==> src/rtl/mips_fetch_pkg.sv <==
// Shared definitions for the MIPS instruction-fetch sequencer: FSM states and PC defaults.
package mips_fetch_pkg;
  typedef enum logic [1:0] {
    INIT    = 2'd0,
    REQ     = 2'd1,
    DELIVER = 2'd2
  } fetch_state_t;

  localparam logic [31:0] RESET_VECTOR_DEF = 32'h0040_0000;
  localparam int          PC_STEP_DEF      = 4;
endpackage

==> src/rtl/fetch_ir.sv <==
// Instruction register plus valid bit; load captures a word, clear drops valid, otherwise hold.
module fetch_ir (
  input  logic        clk,
  input  logic        rst,
  input  logic        load,
  input  logic        clear,
  input  logic [31:0] d,
  output logic [31:0] q,
  output logic        valid
);
  always_ff @(posedge clk) begin
    if (rst) begin
      q     <= '0;
      valid <= 1'b0;
    end else if (clear) begin
      valid <= 1'b0;
    end else if (load) begin
      q     <= d;
      valid <= 1'b1;
    end
  end
endmodule

==> src/rtl/fetch_unit.sv <==
// Instruction-fetch sequencer: drives PC loads, imem request/ack, and a valid/ready port to decode.
// Optional macro FETCH_ALIGN_CHECK_EN: misaligned redirect targets set sticky fetch_err instead of loading.
module fetch_unit
  import mips_fetch_pkg::*;
#(
  parameter logic [31:0] RESET_VECTOR = RESET_VECTOR_DEF,
  parameter int          PC_STEP      = PC_STEP_DEF
) (
  input  logic        clk,
  input  logic        rst,
  input  logic [31:0] pc_cur,
  output logic [31:0] pc_next,
  output logic        pc_ld,
  output logic        imem_req,
  output logic [31:0] imem_addr,
  input  logic        imem_ack,
  input  logic [31:0] imem_rdata,
  output logic [31:0] instr,
  output logic        instr_valid,
  input  logic        instr_ready,
  input  logic        branch_taken,
  input  logic [31:0] branch_target,
  output logic [31:0] instr_count,
  output logic        fetch_err
);
  fetch_state_t state, state_nxt;
  logic         ir_load, ir_clear, ir_valid, cnt_inc;
`ifdef FETCH_ALIGN_CHECK_EN
  logic         err_set;
`endif

  assign imem_addr = pc_cur;

  fetch_ir u_ir (
    .clk   (clk),
    .rst   (rst),
    .load  (ir_load),
    .clear (ir_clear),
    .d     (imem_rdata),
    .q     (instr),
    .valid (ir_valid)
  );

  always_ff @(posedge clk) begin
    if (rst) begin
      state       <= INIT;
      instr_count <= '0;
    end else begin
      state <= state_nxt;
      if (cnt_inc) instr_count <= instr_count + 32'd1;
    end
  end

`ifdef FETCH_ALIGN_CHECK_EN
  always_ff @(posedge clk) begin
    if (rst)          fetch_err <= 1'b0;
    else if (err_set) fetch_err <= 1'b1;
  end
`else
  assign fetch_err = 1'b0;
`endif

  always_comb begin
    state_nxt   = state;
    pc_ld       = 1'b0;
    pc_next     = pc_cur;
    imem_req    = 1'b0;
    instr_valid = 1'b0;
    ir_load     = 1'b0;
    ir_clear    = 1'b0;
    cnt_inc     = 1'b0;
`ifdef FETCH_ALIGN_CHECK_EN
    err_set     = 1'b0;
`endif
    // Reset behaves as INIT regardless of the stored state so the PC reloads every reset cycle.
    if (rst || state == INIT) begin
      pc_ld     = 1'b1;
      pc_next   = RESET_VECTOR;
      state_nxt = REQ;
    end else if (branch_taken) begin
      ir_clear  = 1'b1;
      state_nxt = REQ;
`ifdef FETCH_ALIGN_CHECK_EN
      if (branch_target[1:0] != 2'b00) begin
        err_set = 1'b1;
      end else begin
        pc_ld   = 1'b1;
        pc_next = branch_target;
      end
`else
      pc_ld   = 1'b1;
      pc_next = branch_target;
`endif
    end else if (state == REQ) begin
      imem_req = 1'b1;
      if (imem_ack) begin
        ir_load   = 1'b1;
        state_nxt = DELIVER;
      end
    end else if (state == DELIVER) begin
      instr_valid = ir_valid;
      if (instr_ready) begin
        pc_ld     = 1'b1;
        pc_next   = pc_cur + 32'(PC_STEP);
        cnt_inc   = 1'b1;
        ir_clear  = 1'b1;
        state_nxt = REQ;
      end
    end else begin
      state_nxt = INIT;
    end
  end
endmodule

==> config.mk <==
export PLATFORM = asap7
export DESIGN_NAME = fetch_unit
export DESIGN_NICKNAME = d
export VERILOG_FILES = /design/src/rtl/mips_fetch_pkg.sv /design/src/rtl/fetch_ir.sv /design/src/rtl/fetch_unit.sv
export SDC_FILE = /design/constraint.sdc
export NUM_CORES = 1
export LEC_CHECK = 0
export ABC_CLOCK_PERIOD_IN_PS = 270
export BUFFER_PORTS_ARGS = -buffer_cell BUFx2_ASAP7_75t_R
export CAP_MARGIN = 20
export CELL_PAD_IN_SITES_DETAIL_PLACEMENT = 0
export CELL_PAD_IN_SITES_GLOBAL_PLACEMENT = 2
export CORE_MARGIN = 2
export CORE_UTILIZATION = 26
export CORNER = TC
export DETAILED_ROUTE_END_ITERATION = 6
export GPL_ROUTABILITY_DRIVEN = 0
export GPL_TIMING_DRIVEN = 0
export PLACE_DENSITY_LB_ADDON = 0.08
export SYNTH_ARGS = -nofsm -noshare
export SYNTH_HDL_FRONTEND = slang
export SYNTH_SLANG_ARGS = --single-unit
==> constraint.sdc <==
# times in ps, capacitances in fF
create_clock -name clk -period 270 [get_ports clk]
set_input_delay 27 -clock clk [delete_from_list [all_inputs] [get_ports clk]]
set_output_delay 27 -clock clk [all_outputs]
set_load 1 [all_outputs]
* Word-level counts from Yosys, hierarchy flattened
Index checks and enable logic that the tools add are counted.
Word-level totals: flip-flop bits (word level) 67, input bits 101, word-level logic and storage cells 51
Cells by class: add/subtract/negate cells 2, eq/ne operators 6, multiplexer cells 30, bitwise logic cells 1, reduce and logical (&&, ||, !) cells 7
Operator list (count):
- $mux 32 | 5
- $add 32x1->32 const B | 1
- $add 32x3->32 const B | 1
- $mux 1 | 21
- $mux 2 | 4
- $reduce_and 2->1 | 3
- $ne 5x5->1 const B | 1
- $ne 4x4->1 const B | 1
- $ne 3x3->1 const B | 1
- $reduce_or 3->1 | 1
- $eq 2x1->1 const B | 1
- $eq 2x2->1 const B | 1
- $logic_not 2->1 | 1
- $ne 2x2->1 const B | 1
- $reduce_or 2->1 | 1
- $logic_or 1x1->1 | 1
- $not 1->1 | 1

* Longest topological paths before layout
Gate-level depths: netlist of run 1.
depth in word-level cells 7, depth in mapped cells 8, depth with buffers taken out 5

* Hierarchy
From an unflattened synthesis of run 1, not the netlist that was laid out.
Unflattened totals: cell total of the unflattened synthesis 557, area, all modules 65.333 sq um
By module, submodules not included:
- fetch_unit | instances 1, cells each 409, area each 46.117 sq um, seq. area each 9.914 sq um
- fetch_ir | instances 1, cells each 148, area each 19.216 sq um, seq. area each 9.623 sq um

* Least setup slack after synthesis of run 1
OpenSTA, ideal clock, no wires.
path type reg-to-reg, from reg instr_count[15], to reg instr_count[26], library setup time 20.5 ps, arrival time 290.4 ps, required time 249.5 ps, path slack -41.0 ps, stages on the path, launching flop included 7, cell sequence DFFHQNx1 -> OR4x1 -> OR4x1 -> OR4x1 -> BUFx6f -> OR3x1 -> NAND2x1
On the way: cells in the longest elaborated chain, start to end 1
RTL lines:
- start, declared | line fetch_unit.sv:23 | output logic [31:0] instr_count,
- start signal, assigned | line fetch_unit.sv:50 | if (cnt_inc) instr_count <= instr_count + 32'd1;
- $add 32x1->32 | line fetch_unit.sv:50
Every way passes these cells. A chain may end at the register's enable or synchronous reset.

* Worst setup path in the final report of run 1
from reg state[0], to out pc_next[28]
On the way: cells in the longest elaborated chain, start to end 5, elaborated cells between the ends (all ways) 8, those cells by class eq/ne (2); mux (4); reduce/logical (2)
RTL lines:
- start, declared | line fetch_unit.sv:26 | fetch_state_t state, state_nxt;
- start signal, assigned | line fetch_unit.sv:49 | state <= state_nxt;
- $eq 2x2->1 | line fetch_unit.sv:100 | end else if (state == DELIVER) begin
- $mux 32 | line fetch_unit.sv:100
- $mux 32 | line fetch_unit.sv:94 | end else if (state == REQ) begin
- $mux 32 | line fetch_unit.sv:80 | end else if (branch_taken) begin
- $mux 32 (*) | line fetch_unit.sv:76 | if (rst || state == INIT) begin
- end, declared | line fetch_unit.sv:12 | output logic [31:0] pc_next,
Mark *: on every way between the ends. The rest lies on a longest branch, timed or not.

==> results of run 1 <==
repair_timing:
item	CTS	global route
cloned	4	3
endpoints found under the hold margin	32	6
setup endpoints to repair	77	99
resized for setup	68	23
hold buffers	58	6
setup buffers	28	7
pin swaps	34	16
logic make-up after synthesis:
logic type      count (synthesis)  synth area share
xor+xnor                       37            0.0907
simple gates                  157             0.228
buf+inv                       141             0.130
flops                          67             0.298
compound gates                153             0.253
other cells                     1          0.000667
worst min-delay path, stage by stage:
cell and delay (ps):
BUFx2 16, OA21x2 20, OA21x2 19, NOR2x1 8
how the worst min path moves through the flow:
stage | start | end
global route | imem_ack | state[0]
floorplan | imem_rdata[0] | u_ir.q[0]
CTS | imem_rdata[21] | u_ir.q[21]
detailed placement | imem_rdata[27] | u_ir.q[27]
finish | imem_ack | state[0]
global placement | imem_rdata[27] | u_ir.q[27]
stage by stage:
| stage | util | cells | cell area [um2] | power, mW | worst slack, ps |
|---|---|---|---|---|---|
| detailed placement | 0.349 | 901 | 86.4 | 0.481 | -63.1 |
| CTS | 0.396 | 1007 | 98.1 | 0.766 | -96.5 |
| global placement | 0.349 | 901 | 86.4 | 0.480 | -62.6 |
| finish | 0.403 | 1021 | 100 | 0.763 | -88.9 |
| global route | 0.403 | 1021 | 100 | 0.789 | -102 |
| floorplan | - | 556 | 66.3 | 0.408 | -38.1 |
state kept, by name (all words and copies together) (netlist names):
register / cells
state: 2
instr_count: 32
u_ir.q: 32
u_ir.valid: 1
layer usage:
metal / wire length, um / track usage / share of wire / vias to the layer above
M1: - / - / - / 2557
M2: 933 / 0.149 / 0.40 / 3290
M3: 993 / 0.130 / 0.42 / 360
M4: 272 / 0.0360 / 0.12 / 119
M5: 156 / 0.0271 / 0.066 / 0
M6: 0 / 0 / 0 / 0
M7: 0 / 0 / 0 / -
layout make-up:
| type | instances | area (um2) | area share |
|---|---|---|---|
| buffer | 68 | 6.47 | 0.0648 |
| tap | 116 | 3.38 | 0.0338 |
| timing repair buffer | 334 | 26.6 | 0.266 |
| multi-input combinational | 347 | 38.5 | 0.385 |
| sequential | 67 | 19.5 | 0.195 |
| tie | 1 | 0.0437 | 0.000438 |
| clock buffer | 14 | 2.08 | 0.0209 |
| inverter | 72 | 3.22 | 0.0322 |
| clock inverter | 2 | 0.219 | 0.00219 |
power by group:
part | total (mW) | switching [mW] | internal [mW] | leakage [nW]
Clock | 0.271 | 0.116 | 0.154 | 3.13
Sequential | 0.310 | 0.00653 | 0.304 | 14.8
Combinational | 0.182 | 0.0746 | 0.107 | 90.6
cell usage after synthesis:
master / number / area, um2
TIELOx1: 1 / 0.0437
BUFx6f: 4 / 0.583
XNOR2x2: 16 / 2.57
AND5x1: 8 / 0.933
OR2x2: 10 / 0.875
OA31x2: 1 / 0.219
NAND2x1: 15 / 1.31
OR3x1: 16 / 1.40
AND2x2: 24 / 2.10
BUFx2: 64 / 4.67
OA211x2: 14 / 1.63
NOR2x1: 8 / 0.700
BUFx4f: 1 / 0.117
NOR3x1: 1 / 0.160
AOI21x1: 2 / 0.233
AND3x1: 24 / 2.10
AO21x1: 10 / 0.875
OA21x2: 77 / 7.86
OR5x1: 11 / 1.28
AND4x1: 23 / 2.35
OR4x1: 13 / 1.33
AOI211x1: 1 / 0.175
OAI21x1: 48 / 5.60
INVx1: 72 / 3.15
DFFHQNx1: 67 / 19.5
AND3x2: 4 / 0.408
XOR2x2: 20 / 3.21
XNOR2x1: 1 / 0.175
==> metrics.yaml, run 1 <==
status:
  outcome: "finished, violations left"
  violations: "setup timing"
final_layout:
  layout.nets: 1001
  final_cell_mix: "BUFx2, OA21x2, INVx1"
  diodes: 0
  fillCellCount: 1360
  mostFrequentLayoutCell: "BUFx2"
  area_growth_pct: 52.4
  drive_above_1_share: 0.660
floorplanning:
  fp-row-count: 58
  ios: 233
  initial_core_util: 0.265
  dieArea_um2: 395
  die_w_um: 19.9
  die_h_um: 19.9
  core_um2: 248
clock_network:
  ctsHtreeMaxLevel: 3
  cts_tree: "done"
  clk_path_buf_depth: 2
  clkTransAtPathRegs_ps: 22
  cts_root_buf: "BUFx4"
  cts.sink_count: 67
  clk_latency_ps: 65
  cts-buffers-inserted: 9
min_path:
  worstHoldPathCells: 4
  hold_path.class: "in2reg"
global_routing:
  grt_pass1_vias: 6215
  grt_max_degree: 13
  track_usage: 0.0696
  grt_pass1_wl_um: 3480
  grt-ovfl-total: 0
placement:
  dp_hpwl_um: 1900
  port_buffers: 229
detailed_routing:
  ant_nets: 0
  post_drt_wl_per_cell_um: 2.31
  drtPass1Iterations: 4
  num_vias: 6326
  avgViaCountPerCell: 6.20
  initialDrtViolationCount: 83
  drt-total-wl_um: 2360
  drc: 0
sta:
  setup_viol: 99
  period_share: 1.33
  fin_worst_skew_ps: 4.84
  worstMarginPinSlew_ps: 59.1
  rsz0062_at_grt: "true"
  final.setup.tns_ps: -5131
  setup_slack_ps: -88.9
  fin_hold_ws_ps: 12.5
  maxSlewHeadroom: 0.815
  period_minus_slack_ps: 359
  hold_viol: 0
  drv_slew: 0
  fmax_ghz: 2.79
worst_setup_path:
  crit_cells: 7
  end_kind: "output port"
  slowest_delay_ps: 60
  critPathTopFamily: "simple AND/OR/NAND/NOR gates"
  path_max_fanout: 8
  r2r_cells: 10
  path_class: "reg2out"
  setup.worst_path.start: "state[0]"
  crit_chain: "BUFx6f -> AND4x2 -> BUFx6f -> AND4x2 -> AND4x1 -> NOR3x1 -> BUFx3"
  required_ps: 243
  r2r_start: "state[1]"
  path_buf_inv: 3
  arrival_ps: 332
  crit_path_end: "pc_next[28]"
  startpoint_type: "register"
  r2r_slack_ps: -78
  slowest_stage: "DFFHQNx1"
  r2r_end: "instr_count[8]"
synth:
  synth_cell_types: 28
  post_synth.cell_area_avg_um2: 0.118
  synth_cells: 556
  ys_ff_latch: 67
  yosysWarningCount: 1
  netlist_area_um2: 65.6
  ys_seq_area_frac: 0.298
  syn-num-nets: 657
power_and_ir_drop:
  power_density_nw_per_um2: 7630
  p_leak_nw: 109
  peakVddDrop_uv: 2880
flow_run:
  max-cap-violations: 0
Power figures use the tool's default switching activity.
==> run 2: changes to the inputs <==
--- a/config.mk
+++ b/config.mk
@@ -16,7 +16,7 @@
 export DETAILED_ROUTE_END_ITERATION = 6
 export GPL_ROUTABILITY_DRIVEN = 0
 export GPL_TIMING_DRIVEN = 0
-export PLACE_DENSITY_LB_ADDON = 0.08
+export PLACE_DENSITY = 0.83
 export SYNTH_ARGS = -nofsm -noshare
 export SYNTH_HDL_FRONTEND = slang
 export SYNTH_SLANG_ARGS = --single-unit
==> run 2 against run 1 <==
The run still ends with setup timing unresolved. Total power down 7.0%. Sequential share of layout area up 0.42 points. Combinational power down 2%. Critical path type unchanged. Design area down 2.1%. Global-route usage down 0.22 points. Critical endpoint unchanged. Critical path depth up 1. Sequential power about the same.
==> metrics.yaml, run 2 (synthesis gave the netlist of run 1 again) <==
floorplanning:
  dieArea_um2: 395  # unchanged
  initial_core_util: 0.265  # unchanged
  die_h_um: 19.9  # unchanged
  ios: 233  # unchanged
  core_um2: 248  # unchanged
  die_w_um: 19.9  # unchanged
  fp-row-count: 58  # unchanged
final_layout:
  drive_above_1_share: 0.654  # -0.00613
  diodes: 0  # unchanged
  final_cell_mix: "BUFx2, OA21x2, INVx1"
  layout.nets: 986  # -1.5%
  area_growth_pct: 49.3
  design_area_um2: 97.9  # -2.1%
  mostFrequentLayoutCell: "BUFx2"
  top_regs: "instr_count x32, u_ir.q x32, state x2"
min_path:
  hold_path.class: "in2reg"
sta:
  drv_slew: 0  # unchanged
  fmax_ghz: 2.80  # +0.44%
  period_minus_slack_ps: 357  # -1.57 ps
  setup_viol: 98  # -1.0%
  period_share: 1.32  # -0.00580
  fin_hold_ws_ps: 4.07  # -8.45 ps
  hold_viol: 0  # unchanged
  worstMarginPinSlew_ps: 60.4  # +1.32 ps
  rsz0062_at_grt: "true"
  setup_slack_ps: -87.3  # +1.57 ps
  maxSlewHeadroom: 0.811  # -0.00414
  fin_worst_skew_ps: 3.38  # -1.45 ps
flow_run:
  max-cap-violations: 0  # unchanged
placement:
  placed_area_um2: 86.4  # unchanged
  dpl_worst_slack_ps: -60.3  # +2.81 ps
  dp_hpwl_um: 1850  # -2.6%
  port_buffers: 229  # unchanged
power_and_ir_drop:
  clockPowerShare: 0.311  # -0.044
  total_power_mw: 0.710  # -7.0%
  p_switching_mw: 0.187  # -5.4%
  pwr-share-comb: 0.251  # +0.012
  p_leak_nw: 105  # -3.1%
  peakVddDrop_uv: 1980  # -31%
  swShare: 0.263  # +0.00449
  power.internal_mw: 0.523  # -7.6%
  power_density_nw_per_um2: 7250  # -5.0%
  seqPwrFrac: 0.438  # +0.031
detailed_routing:
  num_vias: 6207  # -1.9%
  post_drt_wl_per_cell_um: 2.31  # about the same
  drc: 0  # unchanged
  drt-total-wl_um: 2320  # -1.5%
  initialDrtViolationCount: 162  # +95%
  drtPass1Iterations: 4  # unchanged
  avgViaCountPerCell: 6.18  # -0.32%
  ant_nets: 0  # unchanged
clock_network:
  cts_root_buf: "BUFx4"
  clkTransAtPathRegs_ps: 21  # about the same
  cts.sink_count: 67  # unchanged
  clk_latency_ps: 62  # -3 ps
  clk_path_buf_depth: 2  # unchanged
  cts-buffers-inserted: 9  # unchanged
  cts_tree: "done"
  ctsHtreeMaxLevel: 3  # unchanged
global_routing:
  grt_pass1_vias: 5680  # -8.6%
  grt_max_degree: 11  # -2
  track_usage: 0.0674  # -0.00223
  grt_pass1_wl_um: 3350  # -3.8%
  grt-ovfl-total: 0  # unchanged
worst_setup_path:
  startpoint_type: "register"
  required_ps: 243  # about the same
  path_max_fanout: 8  # unchanged
  r2r_slack_ps: -73  # +5 ps
  path_class: "reg2out"
  arrival_ps: 330  # -2 ps
  end_kind: "output port"
status:
  violations: "setup timing"
  outcome: "finished, violations left"
-- run 2: cell count changes in the layout (fill, tap and decap cells not counted), sizes merged --
cell	before	now
BUF	416	402
INV	74	72
-- run 2: metal layers --
layer	vias to the layer above	wire length, um	GRT usage
M1	2526	-	-
M2	3188	932	0.155
M3	392	952	0.119
M4	101	305	0.0339
M5	0	130	0.0242
M6	0	0	0
M7	-	0	0
-- run 2: area by class of cell --
type | count | area (um2)
clock buffers | 15 | 1.75
repair buffers | 319 | 25.1
tie cells | 1 | 0.0437
inverters | 72 | 3.22
well taps | 116 | 3.38
fillers | 1358 | 150
flip-flops and latches | 67 | 19.5
multi-input cells | 347 | 38.3
plain buffers | 68 | 6.47
-- run 2: per-stage QoR --
stage                     cells   util  TNS (ps)
after floorplan             556      -      -298
after global placement      901  0.349     -1764
after detailed placement    901  0.349     -1781
after CTS                   989  0.388     -4864
after global routing       1005  0.395     -5685
final                      1005  0.395     -4804
-- run 2: power by group through the flow --
stage               clock network (mW)  registers [mW]  logic (mW)
CTS                              0.224           0.311       0.176
detailed placement                   0           0.323       0.157
global placement                     0           0.323       0.157
global route                     0.233           0.311       0.188
floorplan                            0           0.322      0.0862
finish                           0.221           0.311       0.178
-- run 2: critical path: stages (launching register included) --
cell and delay [ps]:
DFFHQNx1 54, BUFx6f 23, INVx6 7, AND4x2 43, BUFx6f 27, AND4x2 40
AND4x1 36, NOR3x1 13, BUFx3 22
-- run 2: final timing paths --
kind	endpoint	start	cells after the start
max	pc_next[28]	state[1]	8
min reg2reg	u_ir.q[21]	u_ir.q[21]	2
max reg2reg	instr_count[18]	state[1]	10
min	u_ir.q[17]	imem_rdata[17]	3
-- run 2: what timing repair did --
action,CTS,global route
endpoints found under the hold margin,32,14
setup buffers,31,4
setup endpoints to repair,78,98
hold buffers,37,14
gates resized for setup,70,12
gates cloned,5,0
pin swaps,40,14
==> run 3: changes to the inputs <==
--- a/config.mk
+++ b/config.mk
@@ -17,6 +17,7 @@
 export GPL_ROUTABILITY_DRIVEN = 0
 export GPL_TIMING_DRIVEN = 0
 export PLACE_DENSITY = 0.83
+export REMOVE_ABC_BUFFERS = 1
 export SYNTH_ARGS = -nofsm -noshare
 export SYNTH_HDL_FRONTEND = slang
 export SYNTH_SLANG_ARGS = --single-unit
==> run 3 against run 2 <==
Hold slack better by 7.0 ps. Largest power group unchanged. Highest routed layer unchanged. Final cell count fell by 1.1%. The run still ends with setup timing unresolved. Combinational power grew 3%. Register-to-register slack improved by 25 ps.
==> metrics.yaml, run 3 (synthesis gave the netlist of run 1 again) <==
detailed_routing:
  drc: 0  # unchanged
  avgViaCountPerCell: 6.41  # +3.9%
  initialDrtViolationCount: 116  # -28%
  num_vias: 6376  # +2.7%
  ant_nets: 0  # unchanged
  drtPass1Iterations: 3  # -1
  drt-total-wl_um: 2350  # +1.4%
  post_drt_wl_per_cell_um: 2.37  # +2.5%
clock_network:
  clk_latency_ps: 64  # about the same
  clk_path_buf_depth: 2  # unchanged
  cts_tree: "done"
  cts-buffers-inserted: 9  # unchanged
  cts_root_buf: "BUFx4"
  clkTransAtPathRegs_ps: 23  # +2 ps
  ctsHtreeMaxLevel: 3  # unchanged
  cts.sink_count: 67  # unchanged
floorplanning:
  die_w_um: 19.9  # unchanged
  die_h_um: 19.9  # unchanged
  dieArea_um2: 395  # unchanged
  initial_core_util: 0.265  # unchanged
  ios: 233  # unchanged
  fp-row-count: 58  # unchanged
  core_um2: 248  # unchanged
worst_setup_path:
  path_buf_inv: 3  # -1
  path_max_fanout: 6  # -2
  slowest_delay_ps: 70  # +16 ps
  slowest_stage: "DFFHQNx2"
  crit_chain: "INVx4 -> AND4x2 -> BUFx3 -> AND4x1 -> XOR2x2 -> OA21x2 -> BUFx3"
  startpoint_type: "register"
  required_ps: 243  # about the same
  critical_path.most_common_cell: "BUFx3"
  end_kind: "output port"
  critPathTopFamily: "simple AND/OR/NAND/NOR gates"
  path_class: "reg2out"
  arrival_ps: 324  # -6 ps
global_routing:
  grt_pass1_wl_um: 3230  # -3.5%
  grt_pass1_vias: 5660  # -0.35%
  grt-ovfl-total: 0  # unchanged
  grt_max_degree: 44  # +33
  track_usage: 0.0644  # -0.00296
flow_run:
  max-cap-violations: 0  # unchanged
final_layout:
  design_area_um2: 99.2  # +1.3%
  mostFrequentLayoutCell: "BUFx2"
  drive_above_1_share: 0.656  # +0.00249
  area_growth_pct: 51.3
  finalNonFillerCells: 994  # -1.1%
  diodes: 0  # unchanged
  regArea_um2: 19.6  # +0.15%
  layout.nets: 974  # -1.2%
  top_regs: "instr_count x32, u_ir.q x32, state x2"
  final_cell_mix: "BUFx2, OA21x2, BUFx3"
  multiInputGateArea_um2: 39.6  # +3.3%
  fillCellCount: 1259  # -7.3%
sta:
  fin_worst_skew_ps: 4.46  # +1.08 ps
  drv_slew: 0  # unchanged
  period_share: 1.30  # -0.0216
  hold_viol: 0  # unchanged
  setup_viol: 93  # -5.1%
  maxSlewHeadroom: 0.586  # -0.225
  setup_slack_ps: -81.5  # +5.82 ps
  final.setup.tns_ps: -3866  # +938 ps
  period_minus_slack_ps: 351  # -5.82 ps
  rsz0062_at_grt: "true"
  worstMarginPinSlew_ps: 132  # +71.9 ps
  fmax_ghz: 2.85  # +1.7%
placement:
  dpl_worst_slack_ps: -294  # -234 ps
  port_buffers: 231  # +0.87%
  dp_hpwl_um: 1660  # -10%
  placed_area_um2: 81.5  # -5.7%
  dp_cells: 839  # -6.9%
min_path:
  hold_path.class: "in2reg"
status:
  outcome: "finished, violations left"
  violations: "setup timing"
power_and_ir_drop:
  peakVddDrop_uv: 2450  # +24%
  p_leak_nw: 109  # +4.1%
  power_density_nw_per_um2: 7320  # +1.0%
run 3: changes by cell type in the layout (fill, tap and decap cells not counted), sizes merged:
| cell | before | now |
|---|---|---|
| INV | 72 | 73 |
| OA21 | 77 | 80 |
| OR5 | 11 | 13 |
| CKINVDC | 0 | 1 |
| AND4 | 23 | 26 |
| BUF | 402 | 380 |
| OR4 | 13 | 14 |
run 3: metal layers:
metal  vias up  part of all wire  GRT usage  wire length [um]
M1        2530                 -          -                 -
M2        3357              0.38      0.142               900
M3         413              0.41      0.112               962
M4          76              0.17     0.0503               406
M5           0             0.035     0.0145                83
M6           0                 0          0                 0
M7           -                 0          0                 0
run 3: worst min-delay path: stages:
cell	delay, ps
BUFx2	19
NAND2x2	17
OAI21x1	10
OA21x2	16
run 3: worst paths after layout:
path	startpoint	cells after the start	slack, ps	to
max	state[1]	7	-81	pc_next[23]
min reg2reg	u_ir.q[26]	2	65	u_ir.q[26]
max reg2reg	state[0]	8	-47	instr_count[5]
min	imem_ack	4	11	u_ir.q[23]
run 3: layout make-up:
type	instances	area share
sequential	67	0.197
inverter	72	0.0363
clock inverter	2	0.00176
multi-input combinational	356	0.399
timing repair buffer	366	0.313
tap	116	0.0341
clock buffer	14	0.0175
tie	1	0.000441
run 3: timing repair:
item	in CTS	in global routing
pin swaps	28	36
gates resized for setup	51	75
gates cloned	5	7
hold endpoints to repair	32	18
setup buffers	27	36
hold buffers	46	18
setup endpoints to repair	100	91
run 3: per-stage QoR:
step                total power [mW]  utilization  hold slack (ps)
floorplan                      0.392            -             24.2
global placement               0.470        0.325             54.3
detailed placement             0.467        0.329             54.5
CTS                            0.709        0.365           0.0919
global route                   0.751        0.400             6.68
finish                         0.726        0.400             11.1
run 3: where the power goes:
| group | total (mW) | internal, mW | switching [mW] |
|---|---|---|---|
| logic | 0.184 | 0.107 | 0.0774 |
| registers | 0.311 | 0.304 | 0.00701 |
| clock network | 0.231 | 0.121 | 0.110 |
